## src/rtl/lms_mon_pkg.sv

```systemverilog
// Shared types, widths and the error saturation helper for the LMS convergence monitor.
package lms_mon_pkg;

  localparam int EW = 32;
  localparam int SW = 16;
  localparam int PW = 32;

  typedef enum logic [1:0] {
    ST_WARMUP = 2'd0,
    ST_TRAIN  = 2'd1,
    ST_LOCK   = 2'd2,
    ST_ALARM  = 2'd3
  } mon_state_t;

  // Clamp a signed EW-bit error to the signed SW-bit range.
  function automatic logic signed [SW-1:0] sat_es(input logic signed [EW-1:0] x);
    logic [EW-SW:0] top;
    top = x[EW-1:SW-1];
    if ((&top) || !(|top))
      sat_es = x[SW-1:0];
    else if (x[EW-1])
      sat_es = {1'b1, {(SW-1){1'b0}}};
    else
      sat_es = {1'b0, {(SW-1){1'b1}}};
  endfunction

endpackage

```

## src/rtl/lms_err_square.sv

```systemverilog
// Stages 1-2 of the monitor: saturate the FIR error to 16 bits, then square it.
module lms_err_square
  import lms_mon_pkg::*;
(
  input  logic          clk,
  input  logic          rst_n,
  input  logic          clr,
  input  logic [EW-1:0] e_in,
  input  logic          in_valid,
  output logic [PW-1:0] sq,
  output logic          sq_valid
);

  logic signed [SW-1:0] es;
  logic                 es_valid;
  logic signed [PW-1:0] es_wide;
  logic signed [PW-1:0] prod;

  // Max magnitude is 2^30, so the 32-bit product never wraps.
  assign es_wide = {{(PW-SW){es[SW-1]}}, es};
  assign prod    = es_wide * es_wide;

  always_ff @(posedge clk or negedge rst_n) begin
    if (!rst_n) begin
      es       <= '0;
      es_valid <= 1'b0;
      sq       <= '0;
      sq_valid <= 1'b0;
    end else begin
      es       <= sat_es(e_in);
      es_valid <= in_valid & ~clr;
      sq       <= prod;
      sq_valid <= es_valid & ~clr;
    end
  end

endmodule

```

## src/rtl/lms_err_monitor.sv

```systemverilog
// Error-power leaky integrator and lock/divergence FSM for the two-tap LMS FIR.
//   state     | meaning
//   ST_WARMUP | ignoring the first WARMUP power updates
//   ST_TRAIN  | adapting; counting consecutive updates with p < TH_LO
//   ST_LOCK   | converged; leaves only when p > TH_HI or p > TH_ALARM
//   ST_ALARM  | diverged; sticky until clr_alarm
module lms_err_monitor
  import lms_mon_pkg::*;
#(
  parameter int            K        = 4,
  parameter int            WARMUP   = 64,
  parameter int            HOLD     = 16,
  parameter logic [PW-1:0] TH_LO    = 32'd4096,
  parameter logic [PW-1:0] TH_HI    = 32'd16384,
  parameter logic [PW-1:0] TH_ALARM = 32'h1000_0000
) (
  input  logic          clk,
  input  logic          rst_n,
  input  logic [EW-1:0] e_in,
  input  logic          in_valid,
  input  logic          clr_alarm,
  output logic [PW-1:0] pwr_out,
  output logic          pwr_valid,
  output logic [1:0]    state_out,
  output logic          converged,
  output logic          alarm
);

  localparam int WCW = $clog2(WARMUP + 1);
  localparam int HCW = $clog2(HOLD + 1);
  localparam logic [WCW-1:0] WARM_LAST = WCW'(WARMUP - 1);
  localparam logic [HCW-1:0] HOLD_LAST = HCW'(HOLD - 1);

  logic [PW-1:0]      sq;
  logic               sq_valid;
  logic signed [PW:0] diff;
  logic signed [PW:0] step;
  logic [PW:0]        p_sum;
  logic [WCW-1:0]     warm_cnt;
  logic [HCW-1:0]     hold_cnt;
  mon_state_t         state;

  lms_err_square u_sq (
    .clk      (clk),
    .rst_n    (rst_n),
    .clr      (clr_alarm),
    .e_in     (e_in),
    .in_valid (in_valid),
    .sq       (sq),
    .sq_valid (sq_valid)
  );

  // Flooring shift: a falling p lands on sq exactly, a rising p may stall short.
  always_comb begin
    diff  = $signed({1'b0, sq}) - $signed({1'b0, pwr_out});
    step  = diff >>> K;
    p_sum = {1'b0, pwr_out} + step;
  end

  assign state_out = state;

  always_ff @(posedge clk or negedge rst_n) begin
    if (!rst_n) begin
      pwr_out   <= '0;
      pwr_valid <= 1'b0;
      warm_cnt  <= '0;
      hold_cnt  <= '0;
      state     <= ST_WARMUP;
      converged <= 1'b0;
      alarm     <= 1'b0;
    end else if (clr_alarm) begin
      pwr_out   <= '0;
      pwr_valid <= 1'b0;
      warm_cnt  <= '0;
      hold_cnt  <= '0;
      state     <= ST_WARMUP;
      converged <= 1'b0;
      alarm     <= 1'b0;
    end else begin
      pwr_valid <= sq_valid;
      if (sq_valid) begin
        pwr_out <= p_sum[PW-1:0];
        unique case (state)
          ST_WARMUP: begin
            if (warm_cnt == WARM_LAST) begin
              state    <= ST_TRAIN;
              hold_cnt <= '0;
            end else begin
              warm_cnt <= warm_cnt + WCW'(1);
            end
          end
          ST_TRAIN: begin
            if (p_sum > {1'b0, TH_ALARM}) begin
              state <= ST_ALARM;
              alarm <= 1'b1;
            end else if (p_sum < {1'b0, TH_LO}) begin
              hold_cnt <= hold_cnt + HCW'(1);
              if (hold_cnt == HOLD_LAST) begin
                state     <= ST_LOCK;
                converged <= 1'b1;
              end
            end else begin
              hold_cnt <= '0;
            end
          end
          ST_LOCK: begin
            if (p_sum > {1'b0, TH_ALARM}) begin
              state     <= ST_ALARM;
              alarm     <= 1'b1;
              converged <= 1'b0;
            end else if (p_sum > {1'b0, TH_HI}) begin
              state     <= ST_TRAIN;
              converged <= 1'b0;
              hold_cnt  <= '0;
            end
          end
          ST_ALARM: begin
          end
          default: begin
            state <= ST_WARMUP;
          end
        endcase
      end
    end
  end

endmodule

```

## config.mk

```make
export PLATFORM = ihp-sg13g2
export DESIGN_NAME = lms_err_monitor
export DESIGN_NICKNAME = d
export VERILOG_FILES = /design/src/rtl/lms_mon_pkg.sv /design/src/rtl/lms_err_square.sv /design/src/rtl/lms_err_monitor.sv
export SDC_FILE = /design/constraint.sdc
export NUM_CORES = 1
export LEC_CHECK = 0
export BUFFER_PORTS_ARGS = -buffer_cell sg13g2_buf_2
export CAP_MARGIN = 20
export CORE_AREA = 20 20 269 272
export CTS_CLUSTER_SIZE = 6
export DETAILED_ROUTE_END_ITERATION = 10
export DIE_AREA = 0 0 289 292
export PLACE_DENSITY = 0.77
export SETUP_SLACK_MARGIN = 0.5
export SKIP_LAST_GASP = 1
export SLEW_MARGIN = 5
export SYNTH_ARGS = -nofsm -noshare
export SYNTH_HDL_FRONTEND = slang
export SYNTH_SLANG_ARGS = --single-unit
export TNS_END_PERCENT = 30
```

## constraint.sdc

```tcl
create_clock -name clk -period 4.5 [get_ports clk]
set_input_delay 0.225 -clock clk [delete_from_list [all_inputs] [get_ports clk]]
set_output_delay 0.225 -clock clk [all_outputs]
set_load 0.005 [all_outputs]
```

## ihp-sg13g2_excerpts/config.mk

```make
# Some lines of ihp-sg13g2/config.mk
# The design's config.mk overrides what is set with ?=.
export DONT_USE_CELLS += \
sg13g2_lgcp_1 \
sg13g2_sighold \
sg13g2_slgcp_1 \
sg13g2_dfrbp_2
export IO_PLACER_V ?= Metal2
export IO_PLACER_H ?= Metal3
export CORE_MARGIN ?= 17.5
export PLACE_DENSITY ?= 0.65
export MIN_ROUTING_LAYER    ?= Metal2
export MAX_ROUTING_LAYER    ?= Metal5
```

## ihp-sg13g2_excerpts/tech.lef

```lef
# Some lines of ihp-sg13g2/lef/sg13g2_tech.lef
LAYER Metal1
  TYPE ROUTING ;
  DIRECTION HORIZONTAL ;
  PITCH 0.42 ;
  WIDTH 0.16 ;
END Metal1
LAYER Metal2
  TYPE ROUTING ;
  DIRECTION VERTICAL ;
  PITCH 0.48 ;
  WIDTH 0.20 ;
END Metal2
LAYER Metal3
  TYPE ROUTING ;
  DIRECTION HORIZONTAL ;
  PITCH 0.42 ;
  WIDTH 0.20 ;
END Metal3
LAYER Metal4
  TYPE ROUTING ;
  DIRECTION VERTICAL ;
  PITCH 0.48 ;
  WIDTH 0.20 ;
END Metal4
LAYER Metal5
  TYPE ROUTING ;
  DIRECTION HORIZONTAL ;
  PITCH 0.42 ;
  WIDTH 0.20 ;
END Metal5
# Some lines of ihp-sg13g2/lef/sg13g2_stdcell.lef
SITE CoreSite
  CLASS CORE ;
  SIZE 0.48 BY 3.78 ;
END CoreSite
```

## ihp-sg13g2_excerpts/setRC.tcl

```tcl
# Some lines of ihp-sg13g2/setRC.tcl
# Resistance in kohm and capacitance in pF, per um of wire. Final timing uses extracted values instead.
set_layer_rc -layer Metal2 -resistance 2.53519E-03 -capacitance 1.69121E-04
set_layer_rc -layer Metal3 -resistance 1.54329E-03 -capacitance 1.82832E-04
set_layer_rc -layer Metal4 -resistance 6.31424E-04 -capacitance 1.66454E-04
set_layer_rc -layer Metal5 -resistance 6.84051E-04 -capacitance 8.57431E-05
set_wire_rc -signal -resistance 2.07259E-03 -capacitance 1.73072E-04
set_wire_rc -clock -resistance 2.48603E-03 -capacitance 1.44812E-04
```

## ihp-sg13g2_excerpts/cells.lib

```liberty
/* An excerpt, not the whole library; the values are those that the flow read. Cells: for some kinds
   of gate, the type with the most total area after synthesis. It also covers part of the worst
   setup path after layout. Some of that path's arcs have their delay table, with only the index
   points near the path's slews and loads. Of an arc's conditions, only those that set its delay on
   the path are kept. The other tables are samples, cut to their first index points. Other cells,
   attributes and tables are omitted. */
/* ihp-sg13g2/lib/sg13g2_stdcell_typ_1p20V_25C.lib */
library (sg13g2_stdcell_typ_1p20V_25C) {
  delay_model : table_lookup;
  capacitive_load_unit (1,pf);
  leakage_power_unit : "1pW";
  time_unit : "1ns";
  voltage_unit : "1V";
  nom_temperature : 25;
  nom_voltage : 1.2;
  operating_conditions (sg13g2_stdcell_typ_1p20V_25C) {
    process : 1;
    temperature : 25;
    voltage : 1.2;
  }
  power_lut_template (POWER_7x7ds1) {
    variable_1 : input_transition_time;
    variable_2 : total_output_net_capacitance;
  }
  lu_table_template (TIMING_DELAY_7x7ds1) {
    variable_1 : input_net_transition;
    variable_2 : total_output_net_capacitance;
  }
  cell (sg13g2_a221oi_1) {
    area : 14.5152;
    pin (Y) {
      direction : "output";
      function : "!((A1*A2)+(B1*B2)+C1)";
      timing () {
        related_pin : "A2";
        timing_sense : negative_unate;
        timing_type : combinational;
        when : "(A1 * B1 * !B2 * !C1)";
        cell_rise (TIMING_DELAY_7x7ds1) {
          index_1 ("0.0186, 0.0966");
          index_2 ("0.001, 0.0234");
          values ( \
            "0.118621, 0.318279", \
            "0.148888, 0.349803" \
          );
        }
      }
    }
    pin (A1) {
      direction : "input";
      capacitance : 0.00296655;
    }
    pin (A2) {
      direction : "input";
      capacitance : 0.00300247;
    }
    pin (B1) {
      direction : "input";
      capacitance : 0.00292453;
    }
    pin (B2) {
      direction : "input";
      capacitance : 0.00302059;
    }
    pin (C1) {
      direction : "input";
      capacitance : 0.0028559;
    }
  }
  cell (sg13g2_buf_4) {
    area : 14.5152;
    pin (X) {
      direction : "output";
      function : "A";
      timing () {
        related_pin : "A";
        timing_sense : positive_unate;
        timing_type : combinational;
        cell_rise (TIMING_DELAY_7x7ds1) {
          index_1 ("0.0966, 0.174, 0.3294");
          index_2 ("0.001, 0.0936");
          values ( \
            "0.112562, 0.189354", \
            "0.142069, 0.221334", \
            "0.186016, 0.270647" \
          );
        }
      }
    }
    pin (A) {
      direction : "input";
      capacitance : 0.00370215;
    }
  }
  cell (sg13g2_dfrbpq_1) {
    area : 48.9888;
    cell_leakage_power : 510.516;
    pin (Q) {
      direction : "output";
      function : "IQ";
    }
    pin (CLK) {
      direction : "input";
      capacitance : 0.00276968;
    }
    pin (D) {
      direction : "input";
      capacitance : 0.00141962;
    }
    pin (RESET_B) {
      direction : "input";
      capacitance : 0.00508666;
    }
    ff (IQ,IQN) {
      clear : "RESET_B'";
      clocked_on : "CLK";
      next_state : "D";
    }
  }
  cell (sg13g2_nand2_1) {
    area : 7.2576;
    cell_leakage_power : 81.2456;
    pin (Y) {
      direction : "output";
      function : "!(A*B)";
    }
    pin (A) {
      direction : "input";
      capacitance : 0.00288593;
    }
    pin (B) {
      direction : "input";
      capacitance : 0.00297812;
    }
  }
  cell (sg13g2_o21ai_1) {
    area : 9.072;
    cell_leakage_power : 126.64;
    pin (Y) {
      direction : "output";
      function : "!((A1+A2)*B1)";
      timing () {
        related_pin : "B1";
        timing_sense : negative_unate;
        timing_type : combinational;
        when : "(!A1 * A2)";
        cell_rise (TIMING_DELAY_7x7ds1) {
          index_1 ("0.0186, 0.0966");
          index_2 ("0.001, 0.0234");
          values ( \
            "0.0262113, 0.103863", \
            "0.049992, 0.147256" \
          );
        }
      }
    }
    pin (A1) {
      direction : "input";
      capacitance : 0.00337155;
    }
    pin (A2) {
      direction : "input";
      capacitance : 0.0033406;
    }
    pin (B1) {
      direction : "input";
      capacitance : 0.00320963;
    }
  }
  cell (sg13g2_or3_1) {
    area : 12.7008;
    pin (X) {
      direction : "output";
      function : "(A+B+C)";
      timing () {
        related_pin : "B";
        timing_sense : positive_unate;
        timing_type : combinational;
        cell_fall (TIMING_DELAY_7x7ds1) {
          index_1 ("0.0186, 0.0966");
          index_2 ("0.001, 0.0234, 0.039");
          values ( \
            "0.128107, 0.203094, 0.240933", \
            "0.156272, 0.231527, 0.269774" \
          );
        }
      }
    }
    pin (A) {
      direction : "input";
      capacitance : 0.00259423;
    }
    pin (B) {
      direction : "input";
      capacitance : 0.00252763;
    }
    pin (C) {
      direction : "input";
      capacitance : 0.00240308;
    }
  }
  cell (sg13g2_xnor2_1) {
    area : 14.5152;
    cell_leakage_power : 194.767;
    pin (Y) {
      direction : "output";
      function : "!(A^B)";
      internal_power () {
        related_pin : "B";
        rise_power (POWER_7x7ds1) {
          index_1 ("0.0186, 0.0966");
          index_2 ("0.001, 0.0234, 0.039");
          values ( \
            "0.00795466, 0.0079216, 0.00774113", \
            "0.00761747, 0.00777512, 0.00773681" \
          );
        }
      }
    }
    pin (A) {
      direction : "input";
      capacitance : 0.00562179;
    }
    pin (B) {
      direction : "input";
      capacitance : 0.00508831;
    }
  }
  cell (sg13g2_xor2_1) {
    area : 14.5152;
    pin (X) {
      direction : "output";
      function : "(A^B)";
      timing () {
        related_pin : "A";
        timing_sense : non_unate;
        timing_type : combinational;
        cell_fall (TIMING_DELAY_7x7ds1) {
          index_1 ("0.0966, 0.174, 0.3294");
          index_2 ("0.0234, 0.039");
          values ( \
            "0.176361, 0.240873", \
            "0.208669, 0.275815", \
            "0.262004, 0.336922" \
          );
        }
      }
    }
    pin (A) {
      direction : "input";
      capacitance : 0.00574527;
    }
    pin (B) {
      direction : "input";
      capacitance : 0.00513561;
    }
  }
}
```

Yosys cells after proc, flatten, opt, wreduce, memory -nomap -nowiden --
Index checks and enable logic that the tools add are counted.
Operators by class: reduce and logical (&&, ||, !) cells 17, order comparisons 3, muxes and demuxes 38, bitwise logic cells 3, add/sub/neg operators 4, $mul 1, eq/ne operators 14
Operators by type and width (count):
- $mux W32 | 2
- $mux W5 | 7
- $add A32 B33 Y33 | 1
- $gt A33 B15 Y1 const B | 1
- $gt A33 B29 Y1 const B | 1
- $lt A33 B13 Y1 const B | 1
- $sub A32 B32 Y33 | 1
- $mul A16 B16 Y32 | 1
- $mux W16 | 2
- $mux W7 | 4
- $ne A3 B3 Y1 const B | 6
- $reduce_and A6 Y1 | 3
- $reduce_and A17 Y1 | 1
- $reduce_or A17 Y1 | 1
- $mux W2 | 8
- $pmux W5 S3 | 1
- $mux W1 | 12
- $ne A4 B4 Y1 const B | 3
- $reduce_bool A2 Y1 | 4
- $add A7 B1 Y7 const B | 1
- $eq A7 B6 Y1 const B | 1
- $pmux W2 S3 | 1
- $reduce_and A3 Y1 | 2
- $add A5 B1 Y5 const B | 1
- other kinds (13) | 14
Storage, ports and cells: register bits after elaboration 99, output and inout bits 37, word-level logic and storage cells 91

Logic depth before layout (Yosys ltp) --
depth after elaboration 8, gate-level depth with buffers 33, depth with buffers taken out 23

By module --
Synthesis repeated with hierarchy kept, for this count alone.
Unflattened totals: cells, all modules 3868, area total of the unflattened synthesis 43121.1 µm²
By module, submodules not included:
- lms_err_square | times used 1, seq. area each 2351.5 µm², cells each 2465, area each 27452.7 µm²
- lms_err_monitor | times used 1, seq. area each 2400.5 µm², cells each 1403, area each 15668.5 µm²

Worst setup path after synthesis --
No wires, ideal clock.
kind reg2reg, start point reg u_sq.sq[4], end point reg hold_cnt[2], path buffers 6, path slack 0.969 ns, arrival time 3.412 ns, clock period less this slack 3.531 ns, library setup time 0.119 ns, stages on the path, launching flop included 29, required time 4.381 ns, cells stage by stage dfrbpq_1 > buf_2 > nor2b_1 > buf_2 > a21oi_1 > o21ai_1 > a21o_1 > buf_2 > a221oi_1 > buf_4 > nor4_2 > or2_1 > xnor2_1 > a221oi_1 > or4_1 > nand3_1 > nand4_1 > buf_4 > a221oi_1 > xnor2_1 > nand4_1 > or4_1 > or3_1 > o21ai_1 > nand2b_1 > a21oi_1 > buf_4 > mux2_1 > or2_1
Between the ends: cells in the longest elaborated chain, start to end 8, elaborated cells on any way between the ends 14, those cells by class add/sub (2); order compare (3); eq/ne (3); mux (5); reduce/logical (1)
Ends and longest elaborated chain:
- start, declared | RTL line lms_err_square.sv:10 | output logic [PW-1:0] sq,
- start signal, assigned | RTL line lms_err_square.sv:32 | sq <= prod;
- $sub A32 B32 Y33 * | RTL line lms_err_monitor.sv:55 | diff = $signed({1'b0, sq}) - $signed({1'b0, pwr_out});
- $add A32 B33 Y33 * | RTL line lms_err_monitor.sv:57 | p_sum = {1'b0, pwr_out} + step;
- $lt A33 B13 Y1 | RTL line lms_err_monitor.sv:96 | end else if (p_sum < {1'b0, TH_LO}) begin
- $mux W5 | RTL line lms_err_monitor.sv:96
- $mux W5 | RTL line lms_err_monitor.sv:93 | if (p_sum > {1'b0, TH_ALARM}) begin
- $pmux W5 S3 | RTL line lms_err_monitor.sv:83 | unique case (state)
- $mux W5 | RTL line lms_err_monitor.sv:81 | if (sq_valid) begin
- $mux W5 | RTL line lms_err_monitor.sv:71 | end else if (clr_alarm) begin
- end signal, assigned | RTL line lms_err_monitor.sv:97 | hold_cnt <= hold_cnt + HCW'(1);
- end, declared | RTL line lms_err_monitor.sv:40 | logic [HCW-1:0] hold_cnt;
Every way passes the cells marked *; elsewhere a longest branch is shown, timed or not. The select of a mux whose other input is x is not followed. A chain may end at the register's enable or synchronous reset.

Final worst setup path --
start point reg pwr_out[2], end point reg hold_cnt[3]
Between the ends: cells in the longest elaborated chain, start to end 8, elaborated cells on any way between the ends 14, those cells by class add/sub (2); order compare (3); eq/ne (3); mux (5); reduce/logical (1)
Ends and longest elaborated chain:
- start, declared | RTL line lms_err_monitor.sv:22 | output logic [PW-1:0] pwr_out,
- start signal, assigned | RTL line lms_err_monitor.sv:82 | pwr_out <= p_sum[PW-1:0];
- $sub A32 B32 Y33 | RTL line lms_err_monitor.sv:55
- $add A32 B33 Y33 * | RTL line lms_err_monitor.sv:57
- $lt A33 B13 Y1 | RTL line lms_err_monitor.sv:96
- $mux W5 | RTL line lms_err_monitor.sv:96
- $mux W5 | RTL line lms_err_monitor.sv:93
- $pmux W5 S3 | RTL line lms_err_monitor.sv:83
- $mux W5 | RTL line lms_err_monitor.sv:81
- $mux W5 | RTL line lms_err_monitor.sv:71
Marked as above.

The excerpt's cells in the synthesized netlist --
Cells by type:
- xnor2_1 | count 405, area of all instances 5878.7 µm²
- dfrbpq_1 | count 97, area of all instances 4751.9 µm²
- o21ai_1 | count 332, area of all instances 3011.9 µm²
- nand2_1 | count 393, area of all instances 2852.2 µm²
- xor2_1 | count 153, area of all instances 2220.8 µm²
- a221oi_1 | count 60, area of all instances 870.9 µm²
- buf_4 | count 31, area of all instances 450.0 µm²
- or3_1 | count 16, area of all instances 203.2 µm²
- types not in the excerpt (28) | count 1811, area of all instances 16621.0 µm²
- all cells | count 3298, area of all instances 36860.6 µm²

Cell delays on the worst setup path of the routed design --
Extracted parasitics: loads include the wires, and delays are computed at the effective capacitance, not at the whole load.
Start of the path: kind reg2reg, clock arrival at the launching flip-flop 0.3090 ns
Arcs:
- dfrbpq_2 | pins CLK->Q, transitions rise->rise, wire delay to the input 0.0000 ns, slew at the input 0.0320 ns, output load 0.0222 pF, cell delay 0.2069 ns
- nand2b_2 | pins A_N->Y, transitions rise->rise, wire delay to the input 0.0003 ns, slew at the input 0.0569 ns, output load 0.0136 pF, cell delay 0.1062 ns
- o21ai_1 | pins B1->Y, transitions rise->fall, wire delay to the input 0.0002 ns, slew at the input 0.0449 ns, output load 0.0121 pF, cell delay 0.0877 ns
- a21o_1 | pins A2->X, transitions fall->fall, wire delay to the input 0.0001 ns, slew at the input 0.0884 ns, output load 0.0153 pF, cell delay 0.1700 ns
- a21o_1 | pins A1->X, transitions fall->fall, wire delay to the input 0.0002 ns, slew at the input 0.0634 ns, output load 0.0166 pF, cell delay 0.1536 ns
- a221oi_1 | pins A2->Y, transitions fall->rise, wire delay to the input 0.0003 ns, slew at the input 0.0673 ns, output load 0.0051 pF, cell delay 0.1742 ns
- buf_4 | pins A->X, transitions rise->rise, wire delay to the input 0.0000 ns, slew at the input 0.1317 ns, output load 0.0355 pF, cell delay 0.1544 ns
- buf_8 | pins A->X, transitions rise->rise, wire delay to the input 0.0013 ns, slew at the input 0.0540 ns, output load 0.0148 pF, cell delay 0.0784 ns
- nor3_1 | pins B->Y, transitions rise->fall, wire delay to the input 0.0002 ns, slew at the input 0.0225 ns, output load 0.0047 pF, cell delay 0.0370 ns
- a221oi_1 | pins B2->Y, transitions fall->rise, wire delay to the input 0.0001 ns, slew at the input 0.0498 ns, output load 0.0149 pF, cell delay 0.2432 ns
- xor2_1 | pins A->X, transitions rise->fall, wire delay to the input 0.0003 ns, slew at the input 0.2442 ns, output load 0.0308 pF, cell delay 0.2661 ns
- buf_2 | pins A->X, transitions fall->fall, wire delay to the input 0.0006 ns, slew at the input 0.2095 ns, output load 0.0113 pF, cell delay 0.1436 ns
- (+2 left out)
- nand3_1 | pins A->Y, transitions rise->fall, wire delay to the input 0.0000 ns, slew at the input 0.1249 ns, output load 0.0125 pF, cell delay 0.1549 ns
- a21oi_1 | pins A2->Y, transitions fall->rise, wire delay to the input 0.0001 ns, slew at the input 0.1350 ns, output load 0.0089 pF, cell delay 0.1415 ns
- a21o_1 | pins A1->X, transitions rise->rise, wire delay to the input 0.0001 ns, slew at the input 0.1048 ns, output load 0.0207 pF, cell delay 0.1813 ns
- nand2_2 | pins A->Y, transitions rise->fall, wire delay to the input 0.0004 ns, slew at the input 0.0957 ns, output load 0.0215 pF, cell delay 0.1024 ns
- o21ai_1 | pins A2->Y, transitions fall->rise, wire delay to the input 0.0002 ns, slew at the input 0.0842 ns, output load 0.0117 pF, cell delay 0.1611 ns
- a21oi_1 | pins A2->Y, transitions rise->fall, wire delay to the input 0.0001 ns, slew at the input 0.1502 ns, output load 0.0131 pF, cell delay 0.1461 ns
- xnor2_1 | pins A->Y, transitions fall->fall, wire delay to the input 0.0001 ns, slew at the input 0.1037 ns, output load 0.0106 pF, cell delay 0.1506 ns
- or3_1 | pins B->X, transitions fall->fall, wire delay to the input 0.0001 ns, slew at the input 0.0880 ns, output load 0.0111 pF, cell delay 0.1871 ns
- or4_1 | pins C->X, transitions fall->fall, wire delay to the input 0.0001 ns, slew at the input 0.0576 ns, output load 0.0298 pF, cell delay 0.2829 ns
- or3_1 | pins A->X, transitions fall->fall, wire delay to the input 0.0001 ns, slew at the input 0.1225 ns, output load 0.0042 pF, cell delay 0.1770 ns
- mux2_1 | pins A1->X, transitions fall->fall, wire delay to the input 0.0000 ns, slew at the input 0.0388 ns, output load 0.0037 pF, cell delay 0.1144 ns
- o21ai_1 | pins B1->Y, transitions fall->rise, wire delay to the input 0.0000 ns, slew at the input 0.0372 ns, output load 0.0018 pF, cell delay 0.0349 ns
At the end point: arrival time 4.2114 ns, required time 4.6907 ns, path slack 0.4793 ns

==> flow_metrics.py <==
metrics = {
    "setup_path": {
        "end_kind": "register",
        "cp.arrival_ps": 4210,
        "critical_path_class": "register to register",
        "cp_common_cell": "o21ai_1",
        "slowest_delay_ps": 280,
        "worst_path_max_delay_cell": "or4_1",
        "regToRegSetupSlack_ps": 480,
        "required_ps": 4690,
        "crit_buf_inv": 3,
        "crit_family": "compound AO/OA/AOI/OAI gates",
        "cp-start-kind": "register",
        "cp_max_fo": 7,
    },
    "global_routing": {
        "grt_pass1_wl_mm": 127,
        "grt_overflow": 0,
        "grt_pass1_vias": 20800,
        "grt_max_degree": 17,
        "antenna_found_initial": 0,
        "grt_usage_pct": 12.1,
    },
    "sta": {
        "finalWorstSetupSlack_ps": 479,
        "setup_violations": 0,
        "skew_ps": 14.3,
        "holdWs_ps": 28.1,
        "relSlewSlack_pct": 86.1,
        "period_share_pct": 89.3,
        "worstMarginPinSlew_ps": 347,
        "rsz0062_at_grt": "true",
        "min_period_ps": 4020,
        "fmaxAchievable_mhz": 249,
        "final_hold_viol_count": 0,
        "drv_fanout": 1,
        "drv_slew": 0,
        "tns_ps": 0,
    },
    "synth": {
        "postSynthAreaPerCell_um2": 11.2,
        "syn_nets": 3334,
        "ys_ff_latch": 97,
        "syn_area_mm2": 0.0369,
        "synth_area_leaders": "xnor2_1, dfrbpq_1, o21ai_1, nand2_1, nor2_1",
        "yosys_warnings": 1,
        "ys_types": 36,
        "yosysTopAreaCell": "xnor2_1",
        "postSynthCellCount": 3298,
        "ys_seq_area_share_pct": 12.9,
        "synth_top_area_share_pct": 15.9,
    },
    "floorplanning": {
        "chipHeight_um": 292,
        "die_area_mm2": 0.0844,
        "core_mm2": 0.0611,
        "core.rowCount": 65,
        "die_w_um": 289,
        "start_util_pct": 60.3,
        "well_tap_count": 0,
        "io_pins": 73,
    },
    "finish": {
        "num-nets-final": 3582,
        "seqCellArea_mm2": 0.00478,
        "layout-drive-gt1-share_pct": 8.71,
        "multi_input_area_mm2": 0.0288,
        "fillCellCount": 3277,
        "final_util_pct": 64.8,
        "layout-area-overhead-vs-synth_pct": 7.32,
        "diodes": 0,
    },
    "drt": {
        "dr.first_iter.drc_count": 1998,
        "metal2Wirelength_mm": 40.3,
        "wl_per_cell_um": 23.8,
        "wl_metal3_mm": 35.4,
        "first_pass_iters": 6,
        "postRouteAntennaNets": 0,
        "wl_metal4_mm": 8.72,
        "highest_layer": "Metal5",
        "drc_errors": 0,
        "vias": 23900,
        "vias_per_cell": 6.73,
        "wirelength_mm": 84.6,
    },
    "power": {
        "leakage_nw": 1550,
        "ir_worst_vdd_mv": 14.0,
        "p_per_area_mw_per_mm2": 281,
    },
    "place": {
        "hpwl_mm": 65.1,
        "gp_congestion": 0.538,
        "dpl_worst_slack_ps": 56.5,
        "portBuffers": 72,
    },
    "clock_tree": {
        "cts-buffers-inserted": 17,
        "insertion_delay_ps": 320,
        "clk_pin_slew_ps": 30,
        "clkSinkCount": 97,
        "ctsLongestPathBuffers": 2,
        "htree_num_levels": 4,
        "ctsRootBufferMaster": "buf_8",
        "cts_tree": "built",
    },
    "worst_hold_path": {
        "holdCritPathClass": "primary input to register",
    },
    "outcome": {
        "run_status": "finished, violations left",
        "violations": "fanout limit",
    },
    "run": {
        "maxCapViolations": 0,
    },
}
## path summary, 6_finish.rpt
path                                       to  depth (start not counted)           from
worst min-delay path              u_sq.es[15]                          1       e_in[31]
min in group asynchronous          u_sq.es[4]                          1          rst_n
worst max-delay path              hold_cnt[3]                         25     pwr_out[2]
worst max register to register    hold_cnt[3]                         25     pwr_out[2]
max in group asynchronous       u_sq.es_valid                          5          rst_n
worst min register to register  u_sq.sq_valid                          1  u_sq.es_valid
## layout make-up
type | count | area share (%)
clock buffer | 17 | 1.89
clock inverter | 15 | 0.206
inverter | 103 | 1.46
multi-input combinational | 2761 | 72.9
sequential | 97 | 12.1
timing repair buffer | 566 | 11.5
## per-layer routing
metal	track usage, %	vias up
Metal5	0	-
Metal4	0.487	29
Metal3	18.7	1507
Metal2	30.4	10800
Metal1	-	11600
## cell families (layout without fill, tap and decap cells)
| family | after synthesis | in the layout | share of synthesized area (%) |
|---|---|---|---|
| AOI/OAI and AO/OA | 803 | 803 | 22.1 |
| xor gates and xnor gates | 558 | 558 | 22.0 |
| buffers and inverters | 440 | 701 | 9.82 |
| DFF | 97 | 97 | 12.9 |
| muxes | 34 | 34 | 1.68 |
| and+or+nand+nor | 1366 | 1366 | 31.5 |
## sequential cells by signal, summed over array words and instances, names as in the netlist
signal / flops
u_sq.es_valid: 1
u_sq.sq_valid: 1
state_out: 2
pwr_valid: 1
warm_cnt: 7
u_sq.sq: 30
alarm: 1
pwr_out: 32
converged: 1
hold_cnt: 5
u_sq.es: 16
## synthesized netlist by cell type (all sizes together)
cell / n
dfrbpq: 97
a22oi: 67
or3: 16
or2: 46
buf: 337
nand2: 399
or4: 9
nor2: 334
mux2: 34
xnor2: 405
nor3: 87
and4: 8
inv: 103
a221oi: 60
and3: 21
nand4: 53
nor4: 25
and2: 83
nand3b: 27
nand2b: 89
o21ai: 332
a21o: 108
nand3: 94
a21oi: 236
xor2: 153
nor2b: 75
## cells in the final DEF, fill, tap and decap left out, types with 94 or more instances in the layout
cell type	instances
xnor2_1	405
buf_1	393
nand2_1	366
o21ai_1	332
nor2_1	320
a21oi_1	217
buf_2	158
xor2_1	153
inv_1	110
a21o_1	108
nand3_1	94
## where the power goes
part	internal (mW)	total, mW	switching [mW]
clock network	0.544	0.840	0.295
logic	3.72	8.56	4.84
registers	1.59	1.72	0.133
## stage by stage
stage | cells | power, mW | instance area (um2)
6_report | 3559 | 11.1 | 39600
5_1_grt | 3559 | 12.0 | 39600
4_1_cts | 3317 | 10.2 | 37300
3_5_place_dp | 3238 | 9.14 | 36000
3_3_place_gp | 3238 | 8.89 | 36000
2_1_floorplan | 3298 | 8.05 | 36900
## timing repair
item | in CTS | in global routing
pin swaps | 28 | 150
hold endpoints to repair | 1 | 0
resized for setup | 17 | 145
setup buffers | 46 | 242
setup endpoints to repair | 12 | 20
hold buffers | 1 | 0
No activity file was read; power rests on OpenSTA's default activity.
